===== src/rtl/axi_dma_copy_master_if.sv =====
// axi_dma_copy_master_if: 128-bit AXI bus between the copy engine and memory.
// The master modport is the engine's view; slave is the memory side.
interface axi_dma_copy_master_if;
    logic         arvalid_m1;
    logic         arready_m1;
    logic [39:0]  araddr_m1;
    logic [7:0]   arlen_m1;
    logic [2:0]   arsize_m1;
    logic [1:0]   arburst_m1;
    logic [7:0]   arid_m1;
    logic         rvalid_m1;
    logic         rready_m1;
    logic [127:0] rdata_m1;
    logic [7:0]   rid_m1;
    logic         rlast_m1;
    logic [1:0]   rresp_m1;
    logic         awvalid_m1;
    logic         awready_m1;
    logic [39:0]  awaddr_m1;
    logic [7:0]   awlen_m1;
    logic [2:0]   awsize_m1;
    logic [1:0]   awburst_m1;
    logic [7:0]   awid_m1;
    logic         wvalid_m1;
    logic         wready_m1;
    logic [127:0] wdata_m1;
    logic [15:0]  wstrb_m1;
    logic         wlast_m1;
    logic [7:0]   wid_m1;
    logic         bvalid_m1;
    logic         bready_m1;
    logic [7:0]   bid_m1;
    logic [1:0]   bresp_m1;

    modport master (
        output arvalid_m1, araddr_m1, arlen_m1, arsize_m1, arburst_m1, arid_m1,
        input  arready_m1,
        input  rvalid_m1, rdata_m1, rid_m1, rlast_m1, rresp_m1,
        output rready_m1,
        output awvalid_m1, awaddr_m1, awlen_m1, awsize_m1, awburst_m1, awid_m1,
        input  awready_m1,
        output wvalid_m1, wdata_m1, wstrb_m1, wlast_m1, wid_m1,
        input  wready_m1,
        input  bvalid_m1, bid_m1, bresp_m1,
        output bready_m1
    );

    modport slave (
        input  arvalid_m1, araddr_m1, arlen_m1, arsize_m1, arburst_m1, arid_m1,
        output arready_m1,
        output rvalid_m1, rdata_m1, rid_m1, rlast_m1, rresp_m1,
        input  rready_m1,
        input  awvalid_m1, awaddr_m1, awlen_m1, awsize_m1, awburst_m1, awid_m1,
        output awready_m1,
        input  wvalid_m1, wdata_m1, wstrb_m1, wlast_m1, wid_m1,
        output wready_m1,
        output bvalid_m1, bid_m1, bresp_m1,
        input  bready_m1
    );
endinterface


===== src/rtl/axi_dma_copy_master.sv =====
// axi_dma_copy_master: single-command AXI copy engine.
// Reads one burst into a local beat buffer, then writes it back out.
module axi_dma_copy_master #(
    parameter int unsigned BUF_DEPTH = 16,
    parameter logic [7:0]  AXI_ID    = 8'h5A
) (
    input  logic        pll_core_cpuclk,
    input  logic        pad_cpu_rst_b,
    input  logic        cmd_valid,
    output logic        cmd_ready,
    input  logic [39:0] cmd_src,
    input  logic [39:0] cmd_dst,
    input  logic [7:0]  cmd_len,
    output logic        done_valid,
    output logic        done_err,
    output logic        busy,
    axi_dma_copy_master_if.master m
);
    localparam int unsigned IW      = $clog2(BUF_DEPTH);
    localparam logic [7:0]  MAX_LEN = 8'(BUF_DEPTH - 1);

    typedef enum logic [2:0] {
        IDLE, RD_ADDR, RD_DATA, WR_ADDR, WR_DATA, WR_RESP, DONE
    } state_e;

    state_e       state_q;
    logic [39:0]  src_q, dst_q;
    logic [7:0]   len_q, rcnt_q, wcnt_q;
    logic         arvalid_q, rready_q, awvalid_q, wvalid_q, wlast_q, bready_q;
    logic         done_q, derr_q, err_q;
    logic [127:0] wdata_q;
    logic [127:0] mem_q [BUF_DEPTH];

    logic          rd_fire, rd_bad, rd_end, b_bad, cmd_bad;
    logic [7:0]    wcnt_nx;
    logic [IW-1:0] ridx, widx_nx;

    assign rd_fire = rready_q & m.rvalid_m1;
    assign rd_bad  = (m.rresp_m1 != 2'b00) | (m.rid_m1 != AXI_ID)
                   | (m.rlast_m1 != (rcnt_q == len_q));
    // An early rlast ends the burst; its mismatch is already in rd_bad.
    assign rd_end  = (rcnt_q == len_q) | m.rlast_m1;
    assign b_bad   = (m.bresp_m1 != 2'b00) | (m.bid_m1 != AXI_ID);
    assign cmd_bad = (cmd_len > MAX_LEN)
                   | (({1'b0, cmd_src[11:4]} + {1'b0, cmd_len}) > 9'd255)
                   | (({1'b0, cmd_dst[11:4]} + {1'b0, cmd_len}) > 9'd255);
    assign wcnt_nx = wcnt_q + 8'd1;
    assign ridx    = rcnt_q[IW-1:0];
    assign widx_nx = wcnt_nx[IW-1:0];

    always_ff @(posedge pll_core_cpuclk) begin
        if (rd_fire) mem_q[ridx] <= m.rdata_m1;
    end

    always_ff @(posedge pll_core_cpuclk) begin
        if (!pad_cpu_rst_b) begin
            state_q   <= IDLE;
            src_q     <= '0;
            dst_q     <= '0;
            len_q     <= '0;
            rcnt_q    <= '0;
            wcnt_q    <= '0;
            arvalid_q <= 1'b0;
            rready_q  <= 1'b0;
            awvalid_q <= 1'b0;
            wvalid_q  <= 1'b0;
            wlast_q   <= 1'b0;
            bready_q  <= 1'b0;
            done_q    <= 1'b0;
            derr_q    <= 1'b0;
            err_q     <= 1'b0;
            wdata_q   <= '0;
        end else begin
            unique case (state_q)
                IDLE: if (cmd_valid) begin
                    src_q  <= cmd_src;
                    dst_q  <= cmd_dst;
                    len_q  <= cmd_len;
                    rcnt_q <= '0;
                    wcnt_q <= '0;
                    if (cmd_bad) begin
                        state_q <= DONE;
                        done_q  <= 1'b1;
                        derr_q  <= 1'b1;
                    end else begin
                        state_q   <= RD_ADDR;
                        arvalid_q <= 1'b1;
                    end
                end
                RD_ADDR: if (m.arready_m1) begin
                    arvalid_q <= 1'b0;
                    rready_q  <= 1'b1;
                    state_q   <= RD_DATA;
                end
                RD_DATA: if (m.rvalid_m1) begin
                    rcnt_q <= rcnt_q + 8'd1;
                    if (rd_bad) err_q <= 1'b1;
                    if (rd_end) begin
                        rready_q <= 1'b0;
                        if (err_q | rd_bad) begin
                            state_q <= DONE;
                            done_q  <= 1'b1;
                            derr_q  <= 1'b1;
                        end else begin
                            state_q   <= WR_ADDR;
                            awvalid_q <= 1'b1;
                        end
                    end
                end
                WR_ADDR: if (m.awready_m1) begin
                    awvalid_q <= 1'b0;
                    wvalid_q  <= 1'b1;
                    wlast_q   <= (len_q == 8'd0);
                    wdata_q   <= mem_q[{IW{1'b0}}];
                    state_q   <= WR_DATA;
                end
                WR_DATA: if (m.wready_m1) begin
                    wcnt_q <= wcnt_nx;
                    if (wlast_q) begin
                        wvalid_q <= 1'b0;
                        wlast_q  <= 1'b0;
                        bready_q <= 1'b1;
                        state_q  <= WR_RESP;
                    end else begin
                        wdata_q <= mem_q[widx_nx];
                        wlast_q <= (wcnt_nx == len_q);
                    end
                end
                WR_RESP: if (m.bvalid_m1) begin
                    bready_q <= 1'b0;
                    done_q   <= 1'b1;
                    derr_q   <= err_q | b_bad;
                    state_q  <= DONE;
                end
                DONE: begin
                    done_q  <= 1'b0;
                    derr_q  <= 1'b0;
                    err_q   <= 1'b0;
                    state_q <= IDLE;
                end
                default: state_q <= IDLE;
            endcase
        end
    end

    assign cmd_ready  = (state_q == IDLE);
    assign busy       = (state_q != IDLE);
    assign done_valid = done_q;
    assign done_err   = derr_q;

    assign m.arvalid_m1 = arvalid_q;
    assign m.araddr_m1  = src_q & ~40'hF;
    assign m.arlen_m1   = len_q;
    assign m.arsize_m1  = 3'b100;
    assign m.arburst_m1 = 2'b01;
    assign m.arid_m1    = AXI_ID;
    assign m.rready_m1  = rready_q;
    assign m.awvalid_m1 = awvalid_q;
    assign m.awaddr_m1  = dst_q & ~40'hF;
    assign m.awlen_m1   = len_q;
    assign m.awsize_m1  = 3'b100;
    assign m.awburst_m1 = 2'b01;
    assign m.awid_m1    = AXI_ID;
    assign m.wvalid_m1  = wvalid_q;
    assign m.wdata_m1   = wdata_q;
    assign m.wstrb_m1   = 16'hffff;
    assign m.wlast_m1   = wlast_q;
    assign m.wid_m1     = AXI_ID;
    assign m.bready_m1  = bready_q;
endmodule


===== src/flat_wrapper.sv =====
// flat-port wrapper written by rule: the top's interface ports become plain ports
module axi_dma_copy_master_flat 
#(
    parameter int unsigned BUF_DEPTH = 16,
    parameter logic [7:0]  AXI_ID    = 8'h5A
)
  (pll_core_cpuclk, pad_cpu_rst_b, cmd_valid, cmd_ready, cmd_src, cmd_dst, cmd_len, done_valid, done_err, busy, m_arvalid_m1, m_araddr_m1, m_arlen_m1, m_arsize_m1, m_arburst_m1, m_arid_m1, m_arready_m1, m_rvalid_m1, m_rdata_m1, m_rid_m1, m_rlast_m1, m_rresp_m1, m_rready_m1, m_awvalid_m1, m_awaddr_m1, m_awlen_m1, m_awsize_m1, m_awburst_m1, m_awid_m1, m_awready_m1, m_wvalid_m1, m_wdata_m1, m_wstrb_m1, m_wlast_m1, m_wid_m1, m_wready_m1, m_bvalid_m1, m_bid_m1, m_bresp_m1, m_bready_m1);
  axi_dma_copy_master_if m_i ();
  input  logic pll_core_cpuclk;
  input  logic pad_cpu_rst_b;
  input  logic cmd_valid;
  output logic cmd_ready;
  input  logic [39:0] cmd_src;
  input  logic [39:0] cmd_dst;
  input  logic [7:0] cmd_len;
  output logic done_valid;
  output logic done_err;
  output logic busy;
  output wire logic [$bits(m_i.arvalid_m1)-1:0] m_arvalid_m1;
  output wire logic [$bits(m_i.araddr_m1)-1:0] m_araddr_m1;
  output wire logic [$bits(m_i.arlen_m1)-1:0] m_arlen_m1;
  output wire logic [$bits(m_i.arsize_m1)-1:0] m_arsize_m1;
  output wire logic [$bits(m_i.arburst_m1)-1:0] m_arburst_m1;
  output wire logic [$bits(m_i.arid_m1)-1:0] m_arid_m1;
  input wire logic [$bits(m_i.arready_m1)-1:0] m_arready_m1;
  input wire logic [$bits(m_i.rvalid_m1)-1:0] m_rvalid_m1;
  input wire logic [$bits(m_i.rdata_m1)-1:0] m_rdata_m1;
  input wire logic [$bits(m_i.rid_m1)-1:0] m_rid_m1;
  input wire logic [$bits(m_i.rlast_m1)-1:0] m_rlast_m1;
  input wire logic [$bits(m_i.rresp_m1)-1:0] m_rresp_m1;
  output wire logic [$bits(m_i.rready_m1)-1:0] m_rready_m1;
  output wire logic [$bits(m_i.awvalid_m1)-1:0] m_awvalid_m1;
  output wire logic [$bits(m_i.awaddr_m1)-1:0] m_awaddr_m1;
  output wire logic [$bits(m_i.awlen_m1)-1:0] m_awlen_m1;
  output wire logic [$bits(m_i.awsize_m1)-1:0] m_awsize_m1;
  output wire logic [$bits(m_i.awburst_m1)-1:0] m_awburst_m1;
  output wire logic [$bits(m_i.awid_m1)-1:0] m_awid_m1;
  input wire logic [$bits(m_i.awready_m1)-1:0] m_awready_m1;
  output wire logic [$bits(m_i.wvalid_m1)-1:0] m_wvalid_m1;
  output wire logic [$bits(m_i.wdata_m1)-1:0] m_wdata_m1;
  output wire logic [$bits(m_i.wstrb_m1)-1:0] m_wstrb_m1;
  output wire logic [$bits(m_i.wlast_m1)-1:0] m_wlast_m1;
  output wire logic [$bits(m_i.wid_m1)-1:0] m_wid_m1;
  input wire logic [$bits(m_i.wready_m1)-1:0] m_wready_m1;
  input wire logic [$bits(m_i.bvalid_m1)-1:0] m_bvalid_m1;
  input wire logic [$bits(m_i.bid_m1)-1:0] m_bid_m1;
  input wire logic [$bits(m_i.bresp_m1)-1:0] m_bresp_m1;
  output wire logic [$bits(m_i.bready_m1)-1:0] m_bready_m1;
  assign m_arvalid_m1 = m_i.arvalid_m1;
  assign m_araddr_m1 = m_i.araddr_m1;
  assign m_arlen_m1 = m_i.arlen_m1;
  assign m_arsize_m1 = m_i.arsize_m1;
  assign m_arburst_m1 = m_i.arburst_m1;
  assign m_arid_m1 = m_i.arid_m1;
  assign m_i.arready_m1 = m_arready_m1;
  assign m_i.rvalid_m1 = m_rvalid_m1;
  assign m_i.rdata_m1 = m_rdata_m1;
  assign m_i.rid_m1 = m_rid_m1;
  assign m_i.rlast_m1 = m_rlast_m1;
  assign m_i.rresp_m1 = m_rresp_m1;
  assign m_rready_m1 = m_i.rready_m1;
  assign m_awvalid_m1 = m_i.awvalid_m1;
  assign m_awaddr_m1 = m_i.awaddr_m1;
  assign m_awlen_m1 = m_i.awlen_m1;
  assign m_awsize_m1 = m_i.awsize_m1;
  assign m_awburst_m1 = m_i.awburst_m1;
  assign m_awid_m1 = m_i.awid_m1;
  assign m_i.awready_m1 = m_awready_m1;
  assign m_wvalid_m1 = m_i.wvalid_m1;
  assign m_wdata_m1 = m_i.wdata_m1;
  assign m_wstrb_m1 = m_i.wstrb_m1;
  assign m_wlast_m1 = m_i.wlast_m1;
  assign m_wid_m1 = m_i.wid_m1;
  assign m_i.wready_m1 = m_wready_m1;
  assign m_i.bvalid_m1 = m_bvalid_m1;
  assign m_i.bid_m1 = m_bid_m1;
  assign m_i.bresp_m1 = m_bresp_m1;
  assign m_bready_m1 = m_i.bready_m1;
  axi_dma_copy_master #(.BUF_DEPTH(BUF_DEPTH), .AXI_ID(AXI_ID)) u_core (.pll_core_cpuclk(pll_core_cpuclk), .pad_cpu_rst_b(pad_cpu_rst_b), .cmd_valid(cmd_valid), .cmd_ready(cmd_ready), .cmd_src(cmd_src), .cmd_dst(cmd_dst), .cmd_len(cmd_len), .done_valid(done_valid), .done_err(done_err), .busy(busy), .m(m_i));
endmodule

===== config.mk =====
export PLATFORM = ihp-sg13g2
export DESIGN_NAME = axi_dma_copy_master_flat
export DESIGN_NICKNAME = d
export VERILOG_FILES = /design/src/rtl/axi_dma_copy_master_if.sv /design/src/rtl/axi_dma_copy_master.sv /design/src/flat_wrapper.sv
export SDC_FILE = /design/constraint.sdc
export NUM_CORES = 2
export LEC_CHECK = 0
export ABC_AREA = 1
export BUFFER_PORTS_ARGS = -buffer_cell sg13g2_buf_4
export CORE_MARGIN = 18
export CORE_UTILIZATION = 40
export CTS_CLUSTER_DIAMETER = 60
export DETAILED_ROUTE_END_ITERATION = 7
export GPL_TIMING_DRIVEN = 0
export PLACE_DENSITY = 0.71
export SLEW_MARGIN = 15
export SYNTH_ARGS = -nofsm -noshare
export SYNTH_HDL_FRONTEND = slang
export SYNTH_SLANG_ARGS = --single-unit

===== constraint.sdc =====
create_clock -name pll_core_cpuclk -period 1.3 [get_ports pll_core_cpuclk]
set_input_delay 0.065 -clock pll_core_cpuclk [delete_from_list [all_inputs] [get_ports pll_core_cpuclk]]
set_output_delay 0.065 -clock pll_core_cpuclk [all_outputs]
set_load 0.02 [all_outputs]

===== ihp-sg13g2_excerpts/config.mk =====
# Excerpt of ihp-sg13g2/config.mk
# The design's config.mk overrides what is set with ?=.
export DONT_USE_CELLS += \
sg13g2_lgcp_1 \
sg13g2_sighold \
sg13g2_slgcp_1 \
sg13g2_dfrbp_2
export CORE_MARGIN ?= 17.5
export PLACE_DENSITY ?= 0.65
export MIN_ROUTING_LAYER    ?= Metal2
export MAX_ROUTING_LAYER    ?= Metal5

===== ihp-sg13g2_excerpts/tech.lef =====
# Excerpt of ihp-sg13g2/lef/sg13g2_tech.lef
LAYER Metal2
  TYPE ROUTING ;
  DIRECTION VERTICAL ;
  PITCH 0.48 ;
  WIDTH 0.20 ;
END Metal2
LAYER Metal3
  TYPE ROUTING ;
  DIRECTION HORIZONTAL ;
  PITCH 0.42 ;
  WIDTH 0.20 ;
END Metal3
LAYER Metal4
  TYPE ROUTING ;
  DIRECTION VERTICAL ;
  PITCH 0.48 ;
  WIDTH 0.20 ;
END Metal4
LAYER Metal5
  TYPE ROUTING ;
  DIRECTION HORIZONTAL ;
  PITCH 0.42 ;
  WIDTH 0.20 ;
END Metal5
# Excerpt of ihp-sg13g2/lef/sg13g2_stdcell.lef
SITE CoreSite
  CLASS CORE ;
  SIZE 0.48 BY 3.78 ;
END CoreSite

===== ihp-sg13g2_excerpts/setRC.tcl =====
# Excerpt of ihp-sg13g2/setRC.tcl
# kohm/um and pF/um, for estimates until the routed wires are extracted.
set_layer_rc -layer Metal2 -resistance 2.53519E-03 -capacitance 1.69121E-04
set_layer_rc -layer Metal3 -resistance 1.54329E-03 -capacitance 1.82832E-04
set_layer_rc -layer Metal4 -resistance 6.31424E-04 -capacitance 1.66454E-04
set_layer_rc -layer Metal5 -resistance 6.84051E-04 -capacitance 8.57431E-05
set_wire_rc -signal -resistance 2.07259E-03 -capacitance 1.73072E-04
set_wire_rc -clock -resistance 2.48603E-03 -capacitance 1.44812E-04

===== ihp-sg13g2_excerpts/cells.lib =====
/* Parts of the Liberty data used for synthesis and timing (excerpt, values as in the source). It
   holds, for a selection of cell families, the type with the most total area after synthesis. Some
   cells of the worst setup path after layout are included. Some of that path's arcs have their
   delay table, with only the index points near the path's slews and loads. Where several tables fit
   an arc's edges, the slowest sets its delay; tables that set no delay on this path are left out.
   Further tables are examples, with their first few index points only. Other cells, attributes and
   tables are omitted. */
/* ihp-sg13g2/lib/sg13g2_stdcell_typ_1p20V_25C.lib */
library (sg13g2_stdcell_typ_1p20V_25C) {
  delay_model : table_lookup;
  capacitive_load_unit (1,pf);
  leakage_power_unit : "1pW";
  time_unit : "1ns";
  voltage_unit : "1V";
  nom_temperature : 25;
  nom_voltage : 1.2;
  operating_conditions (sg13g2_stdcell_typ_1p20V_25C) {
    process : 1;
    temperature : 25;
    voltage : 1.2;
  }
  power_lut_template (POWER_7x7ds1) {
    variable_1 : input_transition_time;
    variable_2 : total_output_net_capacitance;
  }
  lu_table_template (TIMING_DELAY_7x7ds1) {
    variable_1 : input_net_transition;
    variable_2 : total_output_net_capacitance;
  }
  power_lut_template (passive_POWER_7x1ds1) {
    variable_1 : input_transition_time;
  }
  cell (sg13g2_a22oi_1) {
    area : 10.8486;
    cell_leakage_power : 138.865;
    pin (Y) {
      direction : "output";
      function : "!((A1*A2)+(B1*B2))";
      timing () {
        related_pin : "A1";
        timing_sense : negative_unate;
        timing_type : combinational;
        when : "(A2 * B1)";
        cell_fall (TIMING_DELAY_7x7ds1) {
          index_1 ("0.0966, 0.174");
          index_2 ("0.001, 0.0234, 0.039");
          values ( \
            "0.0760862, 0.181709, 0.246306", \
            "0.0964667, 0.219119, 0.286968" \
          );
        }
      }
    }
    pin (A1) {
      direction : "input";
      capacitance : 0.00310361;
    }
    pin (A2) {
      direction : "input";
      capacitance : 0.00309569;
    }
    pin (B1) {
      direction : "input";
      capacitance : 0.00303787;
    }
    pin (B2) {
      direction : "input";
      capacitance : 0.00301539;
    }
  }
  cell (sg13g2_buf_2) {
    area : 9.072;
    pin (X) {
      direction : "output";
      function : "A";
      timing () {
        related_pin : "A";
        timing_sense : positive_unate;
        timing_type : combinational;
        cell_rise (TIMING_DELAY_7x7ds1) {
          index_1 ("0.174, 0.3294");
          index_2 ("0.078, 0.1296");
          values ( \
            "0.234213, 0.306203", \
            "0.272788, 0.344359" \
          );
        }
      }
    }
    pin (A) {
      direction : "input";
      capacitance : 0.00261926;
    }
  }
  cell (sg13g2_dfrbpq_1) {
    area : 48.9888;
    cell_leakage_power : 510.516;
    pin (Q) {
      direction : "output";
      function : "IQ";
    }
    pin (CLK) {
      direction : "input";
      capacitance : 0.00276968;
      internal_power () {
        rise_power (passive_POWER_7x1ds1) {
          index_1 ("0.0186, 0.0966, 0.174");
          values ( \
            "0.0110468, 0.0106605, 0.0106869" \
          );
        }
      }
    }
    pin (D) {
      direction : "input";
      capacitance : 0.00141962;
    }
    pin (RESET_B) {
      direction : "input";
      capacitance : 0.00508666;
    }
    ff (IQ,IQN) {
      clear : "RESET_B'";
      clocked_on : "CLK";
      next_state : "D";
    }
  }
  cell (sg13g2_dfrbpq_2) {
    area : 50.8032;
    pin (Q) {
      direction : "output";
      function : "IQ";
      timing () {
        related_pin : "CLK";
        timing_sense : non_unate;
        timing_type : rising_edge;
        cell_fall (TIMING_DELAY_7x7ds1) {
          index_1 ("0.0186, 0.0966");
          index_2 ("0.001, 0.0468");
          values ( \
            "0.166796, 0.229169", \
            "0.204373, 0.266674" \
          );
        }
      }
    }
    pin (CLK) {
      direction : "input";
      capacitance : 0.00277906;
    }
    pin (D) {
      direction : "input";
      capacitance : 0.00142328;
    }
    pin (RESET_B) {
      direction : "input";
      capacitance : 0.00513072;
    }
    ff (IQ,IQN) {
      clear : "RESET_B'";
      clocked_on : "CLK";
      next_state : "D";
    }
  }
  cell (sg13g2_nand2_1) {
    area : 7.2576;
    cell_leakage_power : 81.2456;
    pin (Y) {
      direction : "output";
      function : "!(A*B)";
    }
    pin (A) {
      direction : "input";
      capacitance : 0.00288593;
    }
    pin (B) {
      direction : "input";
      capacitance : 0.00297812;
    }
  }
  cell (sg13g2_nand3_1) {
    area : 9.072;
    pin (Y) {
      direction : "output";
      function : "!(A*B*C)";
      timing () {
        related_pin : "A";
        timing_sense : negative_unate;
        timing_type : combinational;
        cell_rise (TIMING_DELAY_7x7ds1) {
          index_1 ("0.0966, 0.174, 0.3294");
          index_2 ("0.001, 0.0234");
          values ( \
            "0.0492942, 0.132368", \
            "0.0610425, 0.166523", \
            "0.0764684, 0.219743" \
          );
        }
      }
    }
    pin (A) {
      direction : "input";
      capacitance : 0.00287977;
    }
    pin (B) {
      direction : "input";
      capacitance : 0.00300949;
    }
    pin (C) {
      direction : "input";
      capacitance : 0.00297917;
    }
  }
  cell (sg13g2_nor2_2) {
    area : 10.8864;
    pin (Y) {
      direction : "output";
      function : "!(A+B)";
      timing () {
        related_pin : "B";
        timing_sense : negative_unate;
        timing_type : combinational;
        cell_rise (TIMING_DELAY_7x7ds1) {
          index_1 ("0.0186, 0.0966");
          index_2 ("0.001, 0.0234, 0.039");
          values ( \
            "0.0310609, 0.0993172, 0.144975", \
            "0.0515849, 0.133242, 0.179925" \
          );
        }
      }
    }
    pin (A) {
      direction : "input";
      capacitance : 0.00580332;
    }
    pin (B) {
      direction : "input";
      capacitance : 0.00560432;
    }
  }
  cell (sg13g2_o21ai_1) {
    area : 9.072;
    cell_leakage_power : 126.64;
    pin (Y) {
      direction : "output";
      function : "!((A1+A2)*B1)";
      internal_power () {
        related_pin : "B1";
        rise_power (POWER_7x7ds1) {
          index_1 ("0.0186, 0.0966, 0.174");
          index_2 ("0.001, 0.0234, 0.039");
          values ( \
            "0.00172614, 0.00224959, 0.00224182", \
            "0.00156982, 0.00200902, 0.00204874", \
            "0.00172095, 0.00186158, 0.00200056" \
          );
        }
      }
    }
    pin (A1) {
      direction : "input";
      capacitance : 0.00337155;
    }
    pin (A2) {
      direction : "input";
      capacitance : 0.0033406;
    }
    pin (B1) {
      direction : "input";
      capacitance : 0.00320963;
    }
  }
}

### Word-level counts from Yosys, hierarchy flattened

Memories as Yosys holds them, arrays and structs flattened.
Index checks and enable logic that the tools add are counted.

* reduce and logical (&&, ||, !) cells: 27
* div/mod/pow operators: 0
* magnitude comparators: 3
* muxes and demuxes: 59
* equal/unequal tests: 25
* shift-type cells: 0
* add/subtract/negate cells: 4
* multiply operators: 0
* bitwise logic cells: 9

Operator list (number)
* 128-bit two-way mux: 3
* 128-bit case mux with 2 select lines: 1
* 8-bit case mux with 2 select lines: 2
* 1-bit two-way mux: 30
* 3-bit two-way mux: 10
* 8-bit two-way mux: 3
* 4-bit AND reduction: 5
* 2-bit nonzero test: 10
* 8-bit by 8-bit adder with 9-bit output: 2
* 9-bit by 8-bit greater-than comparator with 1-bit output, second input constant: 2
* 2-bit != test, second input constant: 9
* 3-bit case mux with 6 select lines: 1
* 8-bit by 1-bit adder with 8-bit output, second input constant: 2
* 8-bit equality test: 2
* 8-bit by 7-bit != test with 1-bit output, second input constant: 2
* 1-bit case mux with 2 select lines: 7
* 3-bit AND reduction: 4
* 2-bit by 1-bit != test with 1-bit output, second input constant: 5
* 3-bit equality test, second input constant: 3
* 8-bit by 4-bit greater-than comparator with 1-bit output, second input constant: 1
* 8-bit zero test: 1
* 1-bit OR: 8
* 1-bit case mux with 4 select lines: 2
* 8-bit AND reduction: 1
* 10 further kinds: 11

* memory bits (read-only): 0
* memories kept: 1
* register bits after elaboration: 244
* RAM bits: 2048
* word-level logic and storage cells: 144
* output and inout bits: 284
* bits in latches: 0
* input port bits: 245

Memory list
* u_core.mem_q: words 16, bits a word 128, rd ports 2, clocked after Yosys merged registers in 0, wr ports 1, RTL line axi_dma_copy_master.sv:32 `logic [127:0] mem_q [BUF_DEPTH];`

### Logic depth before layout (Yosys ltp)

* depth in word-level cells: 8
* mapped depth: 15

### Worst setup path after synthesis

OpenSTA, ideal clock, no wires.

* path type: flip-flop to flip-flop
* start point: register u_core.state_q[2]
* end point: register u_core.wdata_q[0] (netlist: u_core.m.wdata_m1[0])
* cell stages (with the launch flop): 15
* required time: 1.178 ns
* setup time: 0.122 ns
* arrival time: 1.131 ns
* path slack: 0.047 ns
* path through: dfrbpq_1 buf_8 inv_4 nor2_2 nand2_2 inv_2 buf_8 nand2b_2 o21ai_1 a21oi_2 buf_4 buf_16 buf_16 buf_16 a21oi_2

* word-level cells in the longest chain between the ends: 3
* elaborated cells between the ends (all ways): 8

RTL lines
* from (decl): RTL line axi_dma_copy_master.sv:26 `state_e state_q;`
* from (signal assigned): RTL line axi_dma_copy_master.sv:57 `state_q <= IDLE;`
* from (signal assigned): RTL line axi_dma_copy_master.sv:82 `state_q <= DONE;`
* from (signal assigned): RTL line axi_dma_copy_master.sv:86 `state_q <= RD_ADDR;`
* 3-bit equality test or 3-bit by 2-bit equality test with 1-bit output (tied branches): RTL line axi_dma_copy_master.sv:74 `unique case (state_q)`
* 2-bit != test (no source line) or 2-bit nonzero test (tied branches)
* 4-bit AND reduction (no source line)
* to (signal assigned): RTL line axi_dma_copy_master.sv:114 `wdata_q <= mem_q[{IW{1'b0}}];`
* to (signal assigned): RTL line axi_dma_copy_master.sv:125 `wdata_q <= mem_q[widx_nx];`
* to (decl): RTL line axi_dma_copy_master.sv:31 `logic [127:0] wdata_q;`

Parallel ways exist; a longest one is shown, timed or not.
A chain may end at the register's enable or synchronous reset.

### Worst setup path in the final report

* start point: register u_core.wcnt_q[0]
* end point: register u_core.wdata_q[127] (netlist: u_core.m.wdata_m1[127])

* word-level cells in the longest chain between the ends: 5

RTL lines
* from (decl): RTL line axi_dma_copy_master.sv:28 `logic [7:0] len_q, rcnt_q, wcnt_q;`
* from (signal assigned): RTL line axi_dma_copy_master.sv:118 `wcnt_q <= wcnt_nx;`
* 8-bit by 1-bit adder with 8-bit output: RTL line axi_dma_copy_master.sv:47 `assign wcnt_nx = wcnt_q + 8'd1;`
* memory read 16 x 128 bit
* 128-bit two-way mux: RTL line axi_dma_copy_master.sv:119 `if (wlast_q) begin`
* 128-bit two-way mux: RTL line axi_dma_copy_master.sv:117 `WR_DATA: if (m.wready_m1) begin`
* 128-bit case mux with 2 select lines: RTL line axi_dma_copy_master.sv:74

No other way between the ends. The select of a mux whose other input is x is not followed.

### Use of the excerpt's cells after synthesis

Instances and area
* dfrbpq_1: number 2284, total area 111890.4 µm²
* o21ai_1: number 2395, total area 21727.4 µm²
* nand2_1: number 2129, total area 15451.4 µm²
* a22oi_1: number 1039, total area 11271.7 µm²
* nand3_1: number 905, total area 8210.2 µm²
* buf_2: number 486, total area 4409.0 µm²
* nor2_2: number 7, total area 76.2 µm²
* other types (27): number 1241, total area 13736.8 µm²
* all cells: number 10486, total area 186773.2 µm²

### Worst setup path after layout, arc by arc

With extracted wires. A load is pins plus wire; the timer also models wire resistance, so a delay can differ from the table's value at that load.

* path type: flip-flop to flip-flop
* clock arrival at the launching flip-flop: 0.4554 ns

Arc by arc
* dfrbpq_2: timing arc CLK->Q, edge in and out rise->fall, wire delay to the input 0.0000 ns, input transition 0.0240 ns, fanout 1, load capacitance 0.0105 pF, arc delay 0.1822 ns
* buf_8: timing arc A->X, edge in and out fall->fall, wire delay to the input 0.0002 ns, input transition 0.0297 ns, fanout 5, load capacitance 0.0682 pF, arc delay 0.0901 ns
* nor2_2: timing arc B->Y, edge in and out fall->rise, wire delay to the input 0.0046 ns, input transition 0.0412 ns, fanout 3, load capacitance 0.0314 pF, arc delay 0.1323 ns
* buf_8: timing arc A->X, edge in and out rise->rise, wire delay to the input 0.0005 ns, input transition 0.1436 ns, fanout 7, load capacitance 0.1013 pF, arc delay 0.1471 ns
* buf_1: timing arc A->X, edge in and out rise->rise, wire delay to the input 0.0004 ns, input transition 0.0655 ns, fanout 3, load capacitance 0.0445 pF, arc delay 0.1939 ns
* buf_2: timing arc A->X, edge in and out rise->rise, wire delay to the input 0.0003 ns, input transition 0.1864 ns, fanout 8, load capacitance 0.0817 pF, arc delay 0.2396 ns
* a22oi_1: timing arc A1->Y, edge in and out rise->fall, wire delay to the input 0.0012 ns, input transition 0.1728 ns, fanout 1, load capacitance 0.0041 pF, arc delay 0.1129 ns
* nand3_1: timing arc B->Y, edge in and out fall->rise, wire delay to the input 0.0000 ns, input transition 0.0754 ns, fanout 1, load capacitance 0.0118 pF, arc delay 0.0856 ns
* nand3_1: timing arc B->Y, edge in and out rise->fall, wire delay to the input 0.0002 ns, input transition 0.0706 ns, fanout 1, load capacitance 0.0100 pF, arc delay 0.1274 ns
* nand3_1: timing arc A->Y, edge in and out fall->rise, wire delay to the input 0.0002 ns, input transition 0.1061 ns, fanout 1, load capacitance 0.0088 pF, arc delay 0.0808 ns
* o21ai_1: timing arc B1->Y, edge in and out rise->fall, wire delay to the input 0.0001 ns, input transition 0.0645 ns, fanout 1, load capacitance 0.0435 pF, arc delay 0.2308 ns
* a21oi_1: timing arc A2->Y, edge in and out fall->rise, wire delay to the input 0.0025 ns, input transition 0.2626 ns, fanout 1, load capacitance 0.0026 pF, arc delay 0.1244 ns

* arrival time: 2.2126 ns
* required time: 1.6253 ns
* path slack: -0.5873 ns

==> run metrics <==
Syn Std Cell Area 187000 sq um; pin count of the biggest net entering global routing 17; PortBufs 460; Setup crit end kind flip-flop; CTS tree done; Num CTS Buffers about 380; I/O pins approximately 530; fmax approximately 0.53 GHz; Yosys cell types 34; CP required 1.63 ns; drt pass-1 iters 5; Starting Density 40.2%; status complete, but fails checks; average cell area after synthesis approximately 18 sq um; core area between 400000 and 500000 sq um; die height 719 microns; nets about 15000; failing checks fanout limit, setup timing; vias in the first global route 94200; full die area 518000 sq um; max-fanout violation count 2; clk sinks ~2300; wire per inst about 43 microns; worst-skew pair later-pin latency ~0.47 ns; final cell count without fillers around 15000; Synth Instances around 10000; minimum clock period 1.89 ns; pins over their slew limit 0; Pwr Total between 0.2 and 0.25 W; #FFs+latches synth ~2300; row count 180; DIE WIDTH 719 microns; tap cells 0; DR vias 100000; leak pwr between 15000 and 20000 nW; Worst Hold Launch cmd_src[29]; dpl cells roughly 14000; hold_ws ~0.17 ns; first-pass GRT wire length about 880000 microns; crit path from u_core.wcnt_q[0]; CTS root buffer buf_16; register area share after synthesis between 50 and 60%; gr ovfl total 0; CTS HTree Levels 6; top area cells in the synthesized netlist dfrbpq_1 (60%), o21ai_1 (12%), nand2_1 (8.3%); Power Dens Cells just over 800 nW/um^2; Synth top area share about three fifths; antenna violations before repair 9; vias per cell roughly 6.7; Synth area leader dfrbpq_1; critical-path maximum fanout 8; final worst slack -0.587 ns; residual DRC count 0; gr usage total approximately 15%; DRT antenna net count 0; maxcap violations 0; R2R setup slack -0.59 ns; Final Hold Fails 0; Critical Path Start Type flip-flop; DP HPWL 489000 microns; RSZ-0062 raised after global routing true; Final setup viols 2203; fraction of layout cells with a size suffix above 1 roughly 16%; register clock-pin slew on the reported worst setup and hold paths ~0.030 ns; slew margin rel. between 60% and 70%; Syn. warnings 1; dpl ws -1.59 ns; crit path kind flip-flop to flip-flop; routability congestion estimate 0.483; worst r2r src u_core.wcnt_q[0]; Fin Setup TNS -553.24 ns; Hold Path Class primary input to flip-flop; Arr. time, crit path roughly 2.2 ns; worst-margin pin slew 0.918 ns; Detailed Route Iter0 Violations about 11000; Peak VDD IR just over 0.06 V; setup skew after layout 0.0179 ns; crit share post-route 145%; Clock Path Buffers 4; Layout area overhead 34.9%; WL final about 650000 microns
-- registers in the layout (all words and copies together), names as in the netlist --
name and flops:
u_core.done_err 1, u_core.done_valid 1, u_core.dst_q 36, u_core.err_q 1, u_core.m.arlen_m1 8, u_core.m.arvalid_m1 1, u_core.m.awvalid_m1 1, u_core.m.bready_m1 1
u_core.m.rready_m1 1, u_core.m.wdata_m1 128, u_core.m.wlast_m1 1, u_core.m.wvalid_m1 1, u_core.mem_q 2048, u_core.rcnt_q 8, u_core.src_q 36, u_core.state_q 3
u_core.wcnt_q 8
-- critical path, stage by stage (launching register included) --
cell and delay, ns:
dfrbpq_2 0.18, buf_8 0.09, nor2_2 0.13, buf_8 0.15
buf_1 0.19, buf_2 0.24, a22oi_1 0.11, nand3_1 0.09
nand3_1 0.13, nand3_1 0.08, o21ai_1 0.23, a21oi_1 0.12
-- synthesized netlist by cell type --
cell type and count:
a21oi_1 155, a21oi_2 71, a221oi_1 2, a22oi_1 1039
and3_1 1, buf_1 258, buf_16 16, buf_2 486
buf_4 286, buf_8 83, dfrbpq_1 2284, inv_1 245
inv_2 10, inv_4 3, nand2_1 2129, nand2_2 6
nand2b_1 13, nand2b_2 1, nand3_1 905, nand3b_1 1
nand4_1 3, nor2_1 36, nor2_2 7, nor2b_1 7
nor2b_2 1, nor3_1 10, nor3_2 4, nor4_1 7
o21ai_1 2395, or2_1 1, tiehi 1, tielo 1
xnor2_1 15, xor2_1 4
-- placed cells by master, fill, tap and decap left out, drive strengths merged --
master,count
nand2,2135
and3,1
nor2b,8
nand3b,1
buf,3086
nand4,3
nor2,43
tielo,26
a21oi,226
or2,1
a221oi,2
o21ai,2395
dlygate4sd3,247
xor2,4
nand3,905
nor4,7
inv,307
xnor2,15
nand2b,14
antennanp,2
nor3,14
tiehi,2316
dfrbpq,2284
a22oi,1039
-- power by group --
part | switching [W] | total, W | internal, W
sequential | 0.00289 | 0.107 | 0.104
clock | 0.0236 | 0.0696 | 0.0460
combinational | 0.0182 | 0.0299 | 0.0117
total | 0.0446 | 0.206 | 0.162
-- metal layers --
metal / wire length, microns / track usage [%]
Metal5: 6410 / 0.355
Metal4: 75200 / 2.74
Metal3: 300000 / 26.0
Metal2: 272000 / 33.1
-- metrics by stage --
stage | area, sq um | util, %
after floorplan | 204000 | -
after global placement | 210000 | 45.3
after detailed placement | 217000 | 46.7
after CTS | 246000 | 52.9
after global routing | 252000 | 54.2
final | 252000 | 54.2
-- layout make-up --
class / instances / area (sq um)
Antenna cell: 2 / 10.9
Buffer: 1113 / 15900
Clock buffer: 413 / 18600
Clock inverter: 49 / 318
Fill cell: 24100 / 213000
Inverter: 258 / 1540
Multi-Input combinational cell: 6813 / 60500
Sequential cell: 2284 / 112000
Tie cell: 2342 / 17000
Timing Repair Buffer: 1807 / 26200
-- logic make-up (layout without fill, tap and decap cells) --
family	after synthesis	in the layout	synth area share, %
flops	2284	2284	59.9
simple gates	3132	3132	13.2
xor+xnor	19	19	0.148
buf+inv	1387	3640	7.79
other cells	2	2344	0.00777
compound gates	3662	3662	19.0
-- final timing paths --
| check | end | cells past startpoint |
|---|---|---|
| max | u_core.m.wdata_m1[127] | 11 |
| min | u_core.src_q[29] | 4 |
| max reg2reg | u_core.m.wdata_m1[127] | 11 |
| min reg2reg | u_core.mem_q[13][101] | 2 |
-- timing repair --
item | 4_1_cts | 5_1_grt
hold endpoints to repair | 1128 | 6
resized for setup | 889 | 590
pin swaps | 111 | 322
setup endpoints to repair | 2247 | 2266
hold buffers | 243 | 5
setup buffers | 84 | 118
No activity file was read; power rests on OpenSTA's default activity.
